[config.mk]
export PLATFORM = ihp-sg13g2
export DESIGN_NAME = ch_frame_seq
export DESIGN_NICKNAME = d
export VERILOG_FILES = /design/src/rtl/ch_frame_seq.sv
export SDC_FILE = /design/constraint.sdc
export NUM_CORES = 1
export LEC_CHECK = 0
export ABC_AREA = 1
export BUFFER_PORTS_ARGS = -buffer_cell sg13g2_buf_4
export CORE_MARGIN = 25
export CORE_UTILIZATION = 53
export DETAILED_ROUTE_END_ITERATION = 16
export MAX_ROUTING_LAYER = Metal4
export PLACE_DENSITY_LB_ADDON = 0.3
export SLEW_MARGIN = 20
export SYNTH_ARGS = -nofsm -noshare
export SYNTH_HDL_FRONTEND = slang
export SYNTH_SLANG_ARGS = --single-unit
[constraint.sdc]
create_clock -name CLK_I -period 1.6 [get_ports CLK_I]
set_input_delay 0.4 -clock CLK_I [delete_from_list [all_inputs] [get_ports CLK_I]]
set_output_delay 0.4 -clock CLK_I [all_outputs]
set_load 0.1 [all_outputs]
[src/rtl/ch_frame_seq.sv]
// Frame sequencer: forwards one preamble symbol and NUM_SYM data symbols per frame over a
// Wishbone-style stream, then holds CYC_O low for a guard gap before re-arming.
module ch_frame_seq #(
  parameter int SYM_LEN = 256,
  parameter int SYM_W   = 8,
  parameter int GAP_CYC = 4
) (
  input  logic             CLK_I,
  input  logic             RST_I,
  input  logic [31:0]      DAT_I,
  input  logic             WE_I,
  input  logic             STB_I,
  input  logic             CYC_I,
  output logic             ACK_O,
  output logic [31:0]      DAT_O,
  output logic             CYC_O,
  output logic             STB_O,
  output logic             WE_O,
  input  logic             ACK_I,
  input  logic             frame_start_i,
  input  logic [SYM_W-1:0] num_sym_i,
  input  logic             abort_i,
  output logic             est_o,
  output logic [SYM_W-1:0] sym_idx_o,
  output logic             busy_o,
  output logic             done_o,
  output logic             ovr_o
);
  localparam int CNT_W = (SYM_LEN > 1) ? $clog2(SYM_LEN) : 1;
  localparam int GAP_W = (GAP_CYC > 1) ? $clog2(GAP_CYC) : 1;
  localparam logic [CNT_W-1:0] SAMP_LAST = CNT_W'(SYM_LEN - 1);
  localparam logic [GAP_W-1:0] GAP_LAST  = GAP_W'(GAP_CYC - 1);

  typedef enum logic [2:0] {S_IDLE, S_PRE, S_DATA, S_DRAIN, S_GAP} state_t;

  state_t           state_q, state_d;
  logic [CNT_W-1:0] samp_cnt_q;
  logic [SYM_W-1:0] num_sym_q;
  logic [GAP_W-1:0] gap_cnt_q;

  logic valid, fwd, accept, sym_end, last_sym, drain_done, gap_end;

  assign valid      = WE_I & STB_I & CYC_I;
  assign fwd        = (state_q == S_PRE) || (state_q == S_DATA);
  // An abort cycle never accepts, so the sample it would have taken stays upstream.
  assign accept     = fwd & valid & (~STB_O | ACK_I) & ~abort_i;
  assign sym_end    = accept && (samp_cnt_q == SAMP_LAST);
  assign last_sym   = (sym_idx_o == num_sym_q - SYM_W'(1));
  assign drain_done = ~STB_O | ACK_I;
  assign gap_end    = (state_q == S_GAP) && (gap_cnt_q == GAP_LAST);

  // IDLE swallows upstream samples so the source never stalls between frames.
  assign ACK_O  = (state_q == S_IDLE) ? valid : accept;
  assign WE_O   = CYC_O;
  assign est_o  = (state_q == S_PRE);
  assign busy_o = (state_q != S_IDLE);
  assign done_o = gap_end;

  always_comb begin
    // NOTE: default assigned first so every path drives state_d and no latch is inferred.
    state_d = state_q;
    case (state_q)
      S_IDLE:  if (frame_start_i) state_d = S_PRE;
      S_PRE: begin
        if (abort_i)      state_d = S_GAP;
        else if (sym_end) state_d = (num_sym_q == '0) ? S_DRAIN : S_DATA;
      end
      S_DATA: begin
        if (abort_i)                  state_d = S_GAP;
        else if (sym_end && last_sym) state_d = S_DRAIN;
      end
      S_DRAIN: if (abort_i || drain_done) state_d = S_GAP;
      S_GAP:   if (gap_end) state_d = S_IDLE;
      default: state_d = S_IDLE;
    endcase
  end

  // NOTE: all sequential state uses non-blocking assignments so every register samples
  // pre-edge values regardless of statement order.
  always_ff @(posedge CLK_I or negedge RST_I) begin
    if (!RST_I) begin
      state_q    <= S_IDLE;
      DAT_O      <= '0;
      STB_O      <= 1'b0;
      CYC_O      <= 1'b0;
      samp_cnt_q <= '0;
      sym_idx_o  <= '0;
      num_sym_q  <= '0;
      gap_cnt_q  <= '0;
      ovr_o      <= 1'b0;
    end else begin
      state_q <= state_d;
      if (frame_start_i && (state_q != S_IDLE)) ovr_o <= 1'b1;
      case (state_q)
        S_IDLE: begin
          if (frame_start_i) begin
            num_sym_q  <= num_sym_i;
            samp_cnt_q <= '0;
            sym_idx_o  <= '0;
            gap_cnt_q  <= '0;
            CYC_O      <= 1'b1;
          end
        end
        S_PRE, S_DATA: begin
          if (abort_i) begin
            STB_O <= 1'b0;
            CYC_O <= 1'b0;
          end else if (accept) begin
            DAT_O      <= DAT_I;
            STB_O      <= 1'b1;
            samp_cnt_q <= samp_cnt_q + CNT_W'(1);
            if (sym_end && (state_q == S_DATA) && !last_sym)
              sym_idx_o <= sym_idx_o + SYM_W'(1);
          end else if (ACK_I) begin
            STB_O <= 1'b0;
          end
        end
        S_DRAIN: begin
          if (abort_i || drain_done) begin
            STB_O <= 1'b0;
            CYC_O <= 1'b0;
          end
        end
        S_GAP: gap_cnt_q <= gap_end ? '0 : gap_cnt_q + GAP_W'(1);
        default: ;
      endcase
    end
  end
endmodule

After elaboration in Yosys (flattened, before gate mapping):

Index checks and enable logic that the tools add are counted.

* bits in registers: 64
* latch bits: 0
* memory bits (writable): 0
* ROM bits: 0
* input bits: 48
* output and inout port bits: 48
* memories kept: 0

* $add $sub $neg: 4
* multipliers: 0
* divide/modulo/power cells: 0
* $lt $le $gt $ge: 0
* eq/ne operators: 17
* shifts and indexed selects: 0
* multiplexer cells: 29
* bitwise gates (word level): 8
* reduce and logical (&&, ||, !) cells: 25

Operators by type and width (number)
* $mux W8: 6
* $pmux W8 S2: 2
* $mux W3: 7
* $add A8 B1 Y8 const B: 2
* $pmux W3 S5: 1
* $ne A2 B2 Y1 const B: 7
* $reduce_and A5 Y1: 2
* $eq A8 B8 Y1: 1
* $eq A8 B8 Y1 const B: 1
* $logic_not A8 Y1: 1
* $mux W1: 8
* $reduce_and A4 Y1: 2
* $sub A8 B1 Y8 const B: 1
* $eq A3 B2 Y1 const B: 2
* $logic_and A1 B1 Y1: 6
* $ne A3 B2 Y1 const B: 2
* $reduce_and A3 Y1: 2
* $reduce_bool A2 Y1: 3
* $reduce_bool A3 Y1: 2
* $and A1 B1 Y1: 5
* $mux W2: 2
* $ne A4 B4 Y1 const B: 1
* $pmux W2 S2: 1
* $reduce_and A2 Y1: 2
* 12 further kinds: 14

Depth between registers and ports, before layout:

Gate-level depths: netlist (run 1).

* depth after elaboration: 12
* depth in mapped cells: 15

Worst setup path after synthesis (run 1):

No wires, ideal clock.

* kind: register -> output
* from: register state_q[2]
* to: output port ACK_O
* arrival: 1.915 ns
* required time: 1.200 ns
* setup slack: -0.715 ns
* cell stages (with the launch flop): 8
* buffers on the path: 2
* cell sequence: dfrbpq_1 -> nor3_2 -> nor2_2 -> nor2_2 -> nand2_1 -> buf_4 -> buf_1 -> o21ai_1

* longest elaborated chain between the ends: 6
* elaborated cells between the ends (all ways): 8
* those cells by class: eq/ne (2); mux (1); bitwise (3); reduce/logical (2)

RTL lines
* start, declared: line 36 `state_t state_q, state_d;`
* start signal, assigned: line 92 `state_q <= state_d;`
* $eq A3 B1 Y1
* via est_o: line 23 `output logic est_o,`
* $logic_or A1 B1 Y1: line 44 `assign fwd = (state_q == S_PRE) || (state_q == S_DATA);`
* $and A1 B1 Y1 (3 in series): line 46 `assign accept = fwd & valid & (~STB_O | ACK_I) & ~abort_i;`
* $mux W1: line 53 `assign ACK_O = (state_q == S_IDLE) ? valid : accept;`
* end, declared: line 14 `output logic ACK_O,`

The timed path passes the listed nets, and every way through them passes these cells.

Final worst setup path (run 1):

* from: register state_q[0]
* to: output port ACK_O

* longest elaborated chain between the ends: 6
* elaborated cells between the ends (all ways): 8
* those cells by class: eq/ne (2); mux (1); bitwise (3); reduce/logical (2)

RTL lines (line)
* $eq A3 B1 Y1 / $eq A3 B2 Y1 (equally long branches): 44
* $logic_or A1 B1 Y1: 44
* $and A1 B1 Y1 (3 in series): 46
* $mux W1 (*): 53

Every way passes the cells marked *; elsewhere a longest branch is shown, timed or not.

==> flow_metrics.env, run 1 <==
export IMPL_drive_above_1_share_pct=30.2
export IMPL_totalWireLength_mm=12.1
export IMPL_min_period_ns=1.55
export IMPL_core_area_sq_mm=0.0100
export IMPL_htreeDepth=4
export IMPL_viasPerCell=5.48
export IMPL_worstSetupStartpointType="register"
export IMPL_total_power_mw=8.05
export IMPL_violations="fanout limit"
export IMPL_yosysSeqAreaShare_pct=56.5
export IMPL_via_count=2599
export IMPL_rsz0062_at_grt="true"
export IMPL_critPathMostFrequentCell="nor2_2"
export IMPL_dieArea_sq_mm=0.0232
export IMPL_n_antenna_cell=0
export IMPL_critical_path_max_fanout=4
export IMPL_power_frac_seq_pct=41.2
export IMPL_timing_slew_headroom_pct=90.9
export IMPL_critPathArrivalTime_ns=1.15
export IMPL_min_path_type="input pin to register"
export IMPL_io_buffers=95
export IMPL_fin_skew_ns=0.00661
export IMPL_synth_cell_types=26
export IMPL_fin_hold_ws_ns=0.246
export IMPL_setup_ws_ns=0.0548
export IMPL_grt_max_degree=17
export IMPL_drc_errors=0
export IMPL_slew_violations=0
export IMPL_fmax_ghz=0.647
export IMPL_grt_usage_pct=10.3
export IMPL_synth_nets=365
export IMPL_die_h_microns=152
export IMPL_reg2reg_setup_slack_ns=0.13
export IMPL_synth_area_top_cells="dfrbpq_1 (56%), mux2_1 (11%), nand2_1 (7.2%)"
export IMPL_tapCellCount=0
export IMPL_drv_fanout=1
export IMPL_tightest_slew_ns=0.229
export IMPL_required_ns=1.20
export IMPL_area_delta_synth_final_pct=39.0
export IMPL_power_frac_comb_pct=42.3
export IMPL_die_w_microns=152
export IMPL_critical_path_class="register to primary output"
export IMPL_synth_warnings=1
export IMPL_outcome="finished, violations left"
export IMPL_hpwlAfterDp_mm=9.56
export IMPL_num_rows=26
export IMPL_internal_power_mw=4.92
export IMPL_synth_area_leader_cell="dfrbpq_1"
export IMPL_endpoint_kind="primary output"
export IMPL_grt_pass1_wl_mm=19.0
export IMPL_leakagePower_nw=207
export IMPL_max_vdd_ir_drop_mv=8.79
export IMPL_pin_count=96
export IMPL_setup_viol=0
export IMPL_ys_seq_elements=64
export IMPL_netSwitchingFraction_pct=38.9
export IMPL_cts_made_buffers=17
export IMPL_tns_ns=0
export IMPL_start_util_pct=55.5
export IMPL_clock_latency_ns=0.33
export IMPL_powerDensity_mw_per_mm2=1040
export IMPL_avgSynthCellArea_sq_um=17.5
export IMPL_postSynthCellCount=317
export IMPL_place_congestion=0.700
export IMPL_maxCapViolCount=0
export IMPL_antenna_found_initial=0
export IMPL_root_buffer="buf_4"
export IMPL_grt_pass1_vias=2741
export IMPL_syn_area_sq_mm=0.00555
export IMPL_p_clk_share_pct=16.5
export IMPL_numClockSinks=64
export IMPL_drtIter0Drc=167
export IMPL_metal3_length_mm=5.50
export IMPL_cts_clk_slew_worst_paths_ns=0.03
export IMPL_overflow=0
export IMPL_p_sw_mw=3.13
export IMPL_critPathSlowestCell="dfrbpq_2"
export IMPL_firstDrtPassIters=4
export IMPL_netlist_area_leader_share_pct=56.5
export IMPL_hold_buffers=0
export IMPL_post_place_ws_ns=0.0642
export IMPL_wl_metal2_mm=6.29
export IMPL_fillCellCount=418
export IMPL_ant_nets=0
export IMPL_clockBufferDepth=2
export IMPL_post_route_util_pct=77.2
export IMPL_wl_per_cell_microns=25.6
export IMPL_crit_path_max_incr_delay_ns=0.21
export IMPL_fin_nets=509
export IMPL_cp_cell_sequence="inv_2 > nor3_2 > nor2_2 > nor2_2 > nand2_2 > o21ai_1 > buf_8"
export IMPL_cts_tree="built"
export IMPL_wl_metal4_microns=339
export IMPL_post_route_period_util_pct=96.6
export IMPL_hold_viol=0
cell usage after synthesis:
cell,count
a21o_1,2
a21oi_1,17
a22oi_1,1
and3_1,1
buf_1,6
buf_4,1
dfrbpq_1,64
inv_1,31
inv_2,2
mux2_1,34
nand2_1,55
nand2_2,3
nand2b_1,5
nand3_1,18
nand3b_1,2
nand4_1,3
nor2_1,37
nor2_2,3
nor2b_1,3
nor3_1,9
nor3_2,2
nor4_1,3
nor4_2,1
o21ai_1,8
xnor2_1,5
xor2_1,1
state kept, by name, indices dropped and copies added, names as in the netlist:
signal / flops
sym_idx_o: 8
gap_cnt_q: 2
CYC_O: 1
DAT_O: 32
state_q: 3
ovr_o: 1
num_sym_q: 8
STB_O: 1
samp_cnt_q: 8
cell usage in the layout (no fill, tap or decap), types with 2 or more instances in the layout:
master    netlist  final
a21o_1          2      2
a21oi_1        17     14
a21oi_2         0      3
buf_1           6     48
buf_2           0      4
buf_4           1     94
buf_8           0     18
dfrbpq_1       64     61
dfrbpq_2        0      3
inv_1          31     27
inv_2           2      6
mux2_1         34     34
nand2_1        55     54
nand2_2         3      4
nand2b_1        5      5
nand3_1        18     18
nand3b_1        2      2
nand4_1         3      3
nor2_1         37     32
nor2_2          3      8
nor2b_1         3      3
nor3_1          9      9
nor3_2          2      2
nor4_1          3      3
o21ai_1         8      8
xnor2_1         5      5
what timing repair did:
action,in CTS,in global routing
gates resized for setup,4,7
setup buffers,3,8
pin swaps,3,7
setup endpoints to repair,1,13
path summary, 6_finish.rpt:
path / from / to / depth (start not counted)
setup / recovery: state_q[0] / ACK_O / 7
hold / removal: num_sym_i[3] / num_sym_q[3] / 3
setup reg to reg: samp_cnt_q[1] / state_q[0] / 11
hold reg to reg: ovr_o / ovr_o / 1
max in group asynchronous: RST_I / DAT_O[26] / 3
min in group asynchronous: RST_I / CYC_O / 1
cell families (layout without fill, tap and decap cells):
kind of cell | Yosys count | count (layout) | synth area share, %
simple gates | 145 | 145 | 21.8
flops | 64 | 64 | 56.5
buf+inv | 40 | 197 | 4.35
mux | 34 | 34 | 11.1
compound gates | 28 | 28 | 4.74
xor+xnor | 6 | 6 | 1.57
per-stage QoR:
step / std cells / area [sq um]
finish: 474 / 7720
global route: 474 / 7720
CTS: 466 / 7640
detailed placement: 431 / 7100
global placement: 431 / 7100
floorplan: 317 / 5630
metal layers:
| layer | up-vias | GRT usage (%) | part of all wire, % |
|---|---|---|---|
| Metal4 | 0 | 0.115 | 2.8 |
| Metal2 | 1145 | 18.7 | 52 |
| Metal3 | 51 | 11.6 | 45 |
| Metal5 | - | - | 0 |
| Metal1 | 1403 | - | - |
power by group through the flow:
stage	logic (mW)	clock network (mW)	registers, mW
4_1_cts	3.40	1.35	3.32
2_1_floorplan	0.949	0	4.77
5_1_grt	3.60	1.44	3.37
3_3_place_gp	3.31	0	3.31
3_5_place_dp	3.37	0	3.33
6_report	3.41	1.33	3.32
critical path, delay by kind of cell, from the launching register on:
family	cells	cell delay (ns)
AO/OA/AOI/OAI	1	0.07
buffers and inverters	2	0.19
flip-flops	1	0.21
AND/OR/NAND/NOR	4	0.34
cell type report:
type | instances | area (sq um) | area share (%)
multi-input cells | 213 | 2210 | 28.7
flip-flops and latches | 64 | 3140 | 40.7
clock buffers | 32 | 501 | 6.49
inverters | 33 | 191 | 2.47
repair buffers | 132 | 1670 | 21.7
Note: power is estimated with default switching activity, not from simulation.
==> inputs of run 2 (changes only) <==
CELL_PAD_IN_SITES_DETAIL_PLACEMENT = 1   (was not set)
CELL_PAD_IN_SITES_GLOBAL_PLACEMENT = 1   (was not set)
CORE_MARGIN = 35   (was 25)
CORE_UTILIZATION = 41   (was 53)
==> flow_metrics.env, run 2 (synthesis gave the netlist of run 1 again) <==
export IMPL_die_h_microns=186
export IMPL_num_rows=30
export IMPL_violations="fanout limit"
export IMPL_viasPerCell=5.40
export IMPL_layout_commonest_cell="buf_4"
export IMPL_wl_metal4_microns=23
export IMPL_metal3_length_mm=6.93
export IMPL_wl_metal2_mm=7.52
export IMPL_drc_errors=0
export IMPL_r2r_start="samp_cnt_q[1]"
export IMPL_antenna_found_initial=0
export IMPL_area_delta_synth_final_pct=40.9
export IMPL_powerDensity_mw_per_mm2=1050
export IMPL_overflow=0
export IMPL_fillCellCount=854
export IMPL_hold_viol=0
export IMPL_slew_violations=0
export IMPL_critical_path_class="register to primary output"
export IMPL_fmax_ghz=0.640
export IMPL_tns_ns=0
export IMPL_core_area_sq_mm=0.0132
export IMPL_ant_nets=0
export IMPL_worstSetupStartpointType="register"
export IMPL_max_vdd_ir_drop_mv=13.3
export IMPL_grt_max_degree=17
export IMPL_grt_usage_pct=7.65
export IMPL_cts_clk_slew_worst_paths_ns=0.03
export IMPL_drtIter0Drc=105
export IMPL_drv_fanout=1
export IMPL_seqCellArea_sq_mm=0.00314
export IMPL_place_congestion=0.724
export IMPL_clock_latency_ns=0.33
export IMPL_root_buffer="buf_4"
export IMPL_wl_per_cell_microns=29.9
export IMPL_numClockSinks=64
export IMPL_layout_common_cells="buf_4 (94), dfrbpq_1 (60), buf_1 (56)"
export IMPL_post_route_util_pct=59.4
export IMPL_firstDrtPassIters=4
export IMPL_htreeDepth=4
export IMPL_io_buffers=95
export IMPL_min_path_type="input pin to register"
export IMPL_setup_ws_ns=0.0364
export IMPL_cts_tree="built"
export IMPL_outcome="finished, violations left"
export IMPL_tapCellCount=0
export IMPL_whs_path_depth=3
export IMPL_start_util_pct=42.1
export IMPL_r2r_cells=10
export IMPL_clockBufferDepth=2
export IMPL_required_ns=1.20
export IMPL_post_route_period_util_pct=97.7
export IMPL_post_place_ws_ns=0.0779
export IMPL_dieArea_sq_mm=0.0347
export IMPL_endpoint_kind="primary output"
export IMPL_drive_above_1_share_pct=31.6
export IMPL_setup_viol=0
export IMPL_critPathArrivalTime_ns=1.16
export IMPL_n_antenna_cell=0
export IMPL_fin_skew_ns=0.00755
export IMPL_crit_start="state_q[0]"
export IMPL_pin_count=96
export IMPL_grt_pass1_wl_mm=21.0
export IMPL_leakagePower_nw=345
export IMPL_tightest_slew_ns=0.238
export IMPL_largest_register="DAT_O"
export IMPL_hpwlAfterDp_mm=11.6
export IMPL_grt_pass1_vias=2789
export IMPL_min_delay_start="num_sym_i[7]"
export IMPL_via_count=2613
export IMPL_die_w_microns=186
export IMPL_critical_path_max_fanout=4
export IMPL_largest_register_ffs=32
export IMPL_total_power_mw=8.19
export IMPL_min_period_ns=1.56
export IMPL_maxCapViolCount=0
export IMPL_timing_slew_headroom_pct=90.5
export IMPL_totalWireLength_mm=14.5
export IMPL_multi_input_area_sq_mm=0.00224
export IMPL_cts_made_buffers=17
export IMPL_fin_nets=519
## run 2: changes by cell type in the layout (fill, tap and decap cells not counted)
cell and change:
nand2_2 +4, nor2_2 +1, dfrbpq_1 -1, buf_2 +2
nor2_1 -1, nor2b_2 +1, dfrbpq_2 +1, nor2b_1 -1
buf_1 +8, nand2_1 -4, inv_1 -1, inv_4 +1
## run 2: per-layer routing
metal,vias up,track usage (%),share of wire [%]
Metal5,-,-,0
Metal2,1188,13.2,52
Metal3,8,9.33,48
Metal1,1417,-,-
Metal4,0,0,0.16
## run 2: through the flow
| stage | instances | area [sq um] | hold WS [ns] |
|---|---|---|---|
| 2_1_floorplan | 317 | 5630 | 0.262 |
| 3_3_place_gp | 431 | 7100 | 0.276 |
| 3_5_place_dp | 431 | 7100 | 0.283 |
| 4_1_cts | 466 | 7640 | 0.232 |
| 5_1_grt | 484 | 7820 | 0.218 |
| 6_report | 484 | 7820 | 0.246 |
## run 2: area by class of cell
| class | instances | area share (%) |
|---|---|---|
| Sequential cell | 64 | 40.2 |
| Timing Repair Buffer | 142 | 22.4 |
| Multi-Input combinational cell | 213 | 28.6 |
| Inverter | 33 | 2.50 |
| Clock buffer | 32 | 6.40 |
## run 2: what timing repair did
action,CTS,global route
endpoints found under the setup margin,3,12
setup buffers,3,18
pin swaps,4,9
hold buffers,0,0
resized for setup,5,16
## run 2: power breakdown
group	total [mW]	internal (mW)	switching [mW]
Sequential	3.31	3.03	0.282
Clock	1.33	0.857	0.476
Combinational	3.55	1.09	2.46
## run 2: path summary, 6_finish.rpt
path / slack [ns] / endpoint
setup reg to reg: 0.15 / sym_idx_o[0]
max in group asynchronous: 0.87 / DAT_O[24]
setup / recovery: 0.04 / ACK_O
hold / removal: 0.25 / num_sym_q[7]
min in group asynchronous: 0.28 / ovr_o
hold reg to reg: 0.29 / samp_cnt_q[6]
## run 2: critical path, cell delays in order, from the launching register on
cell	delay [ns]
dfrbpq_2	0.22
inv_4	0.04
nor3_2	0.12
nor2_2	0.09
nor2_2	0.08
nand2_2	0.06
o21ai_1	0.07
buf_8	0.15
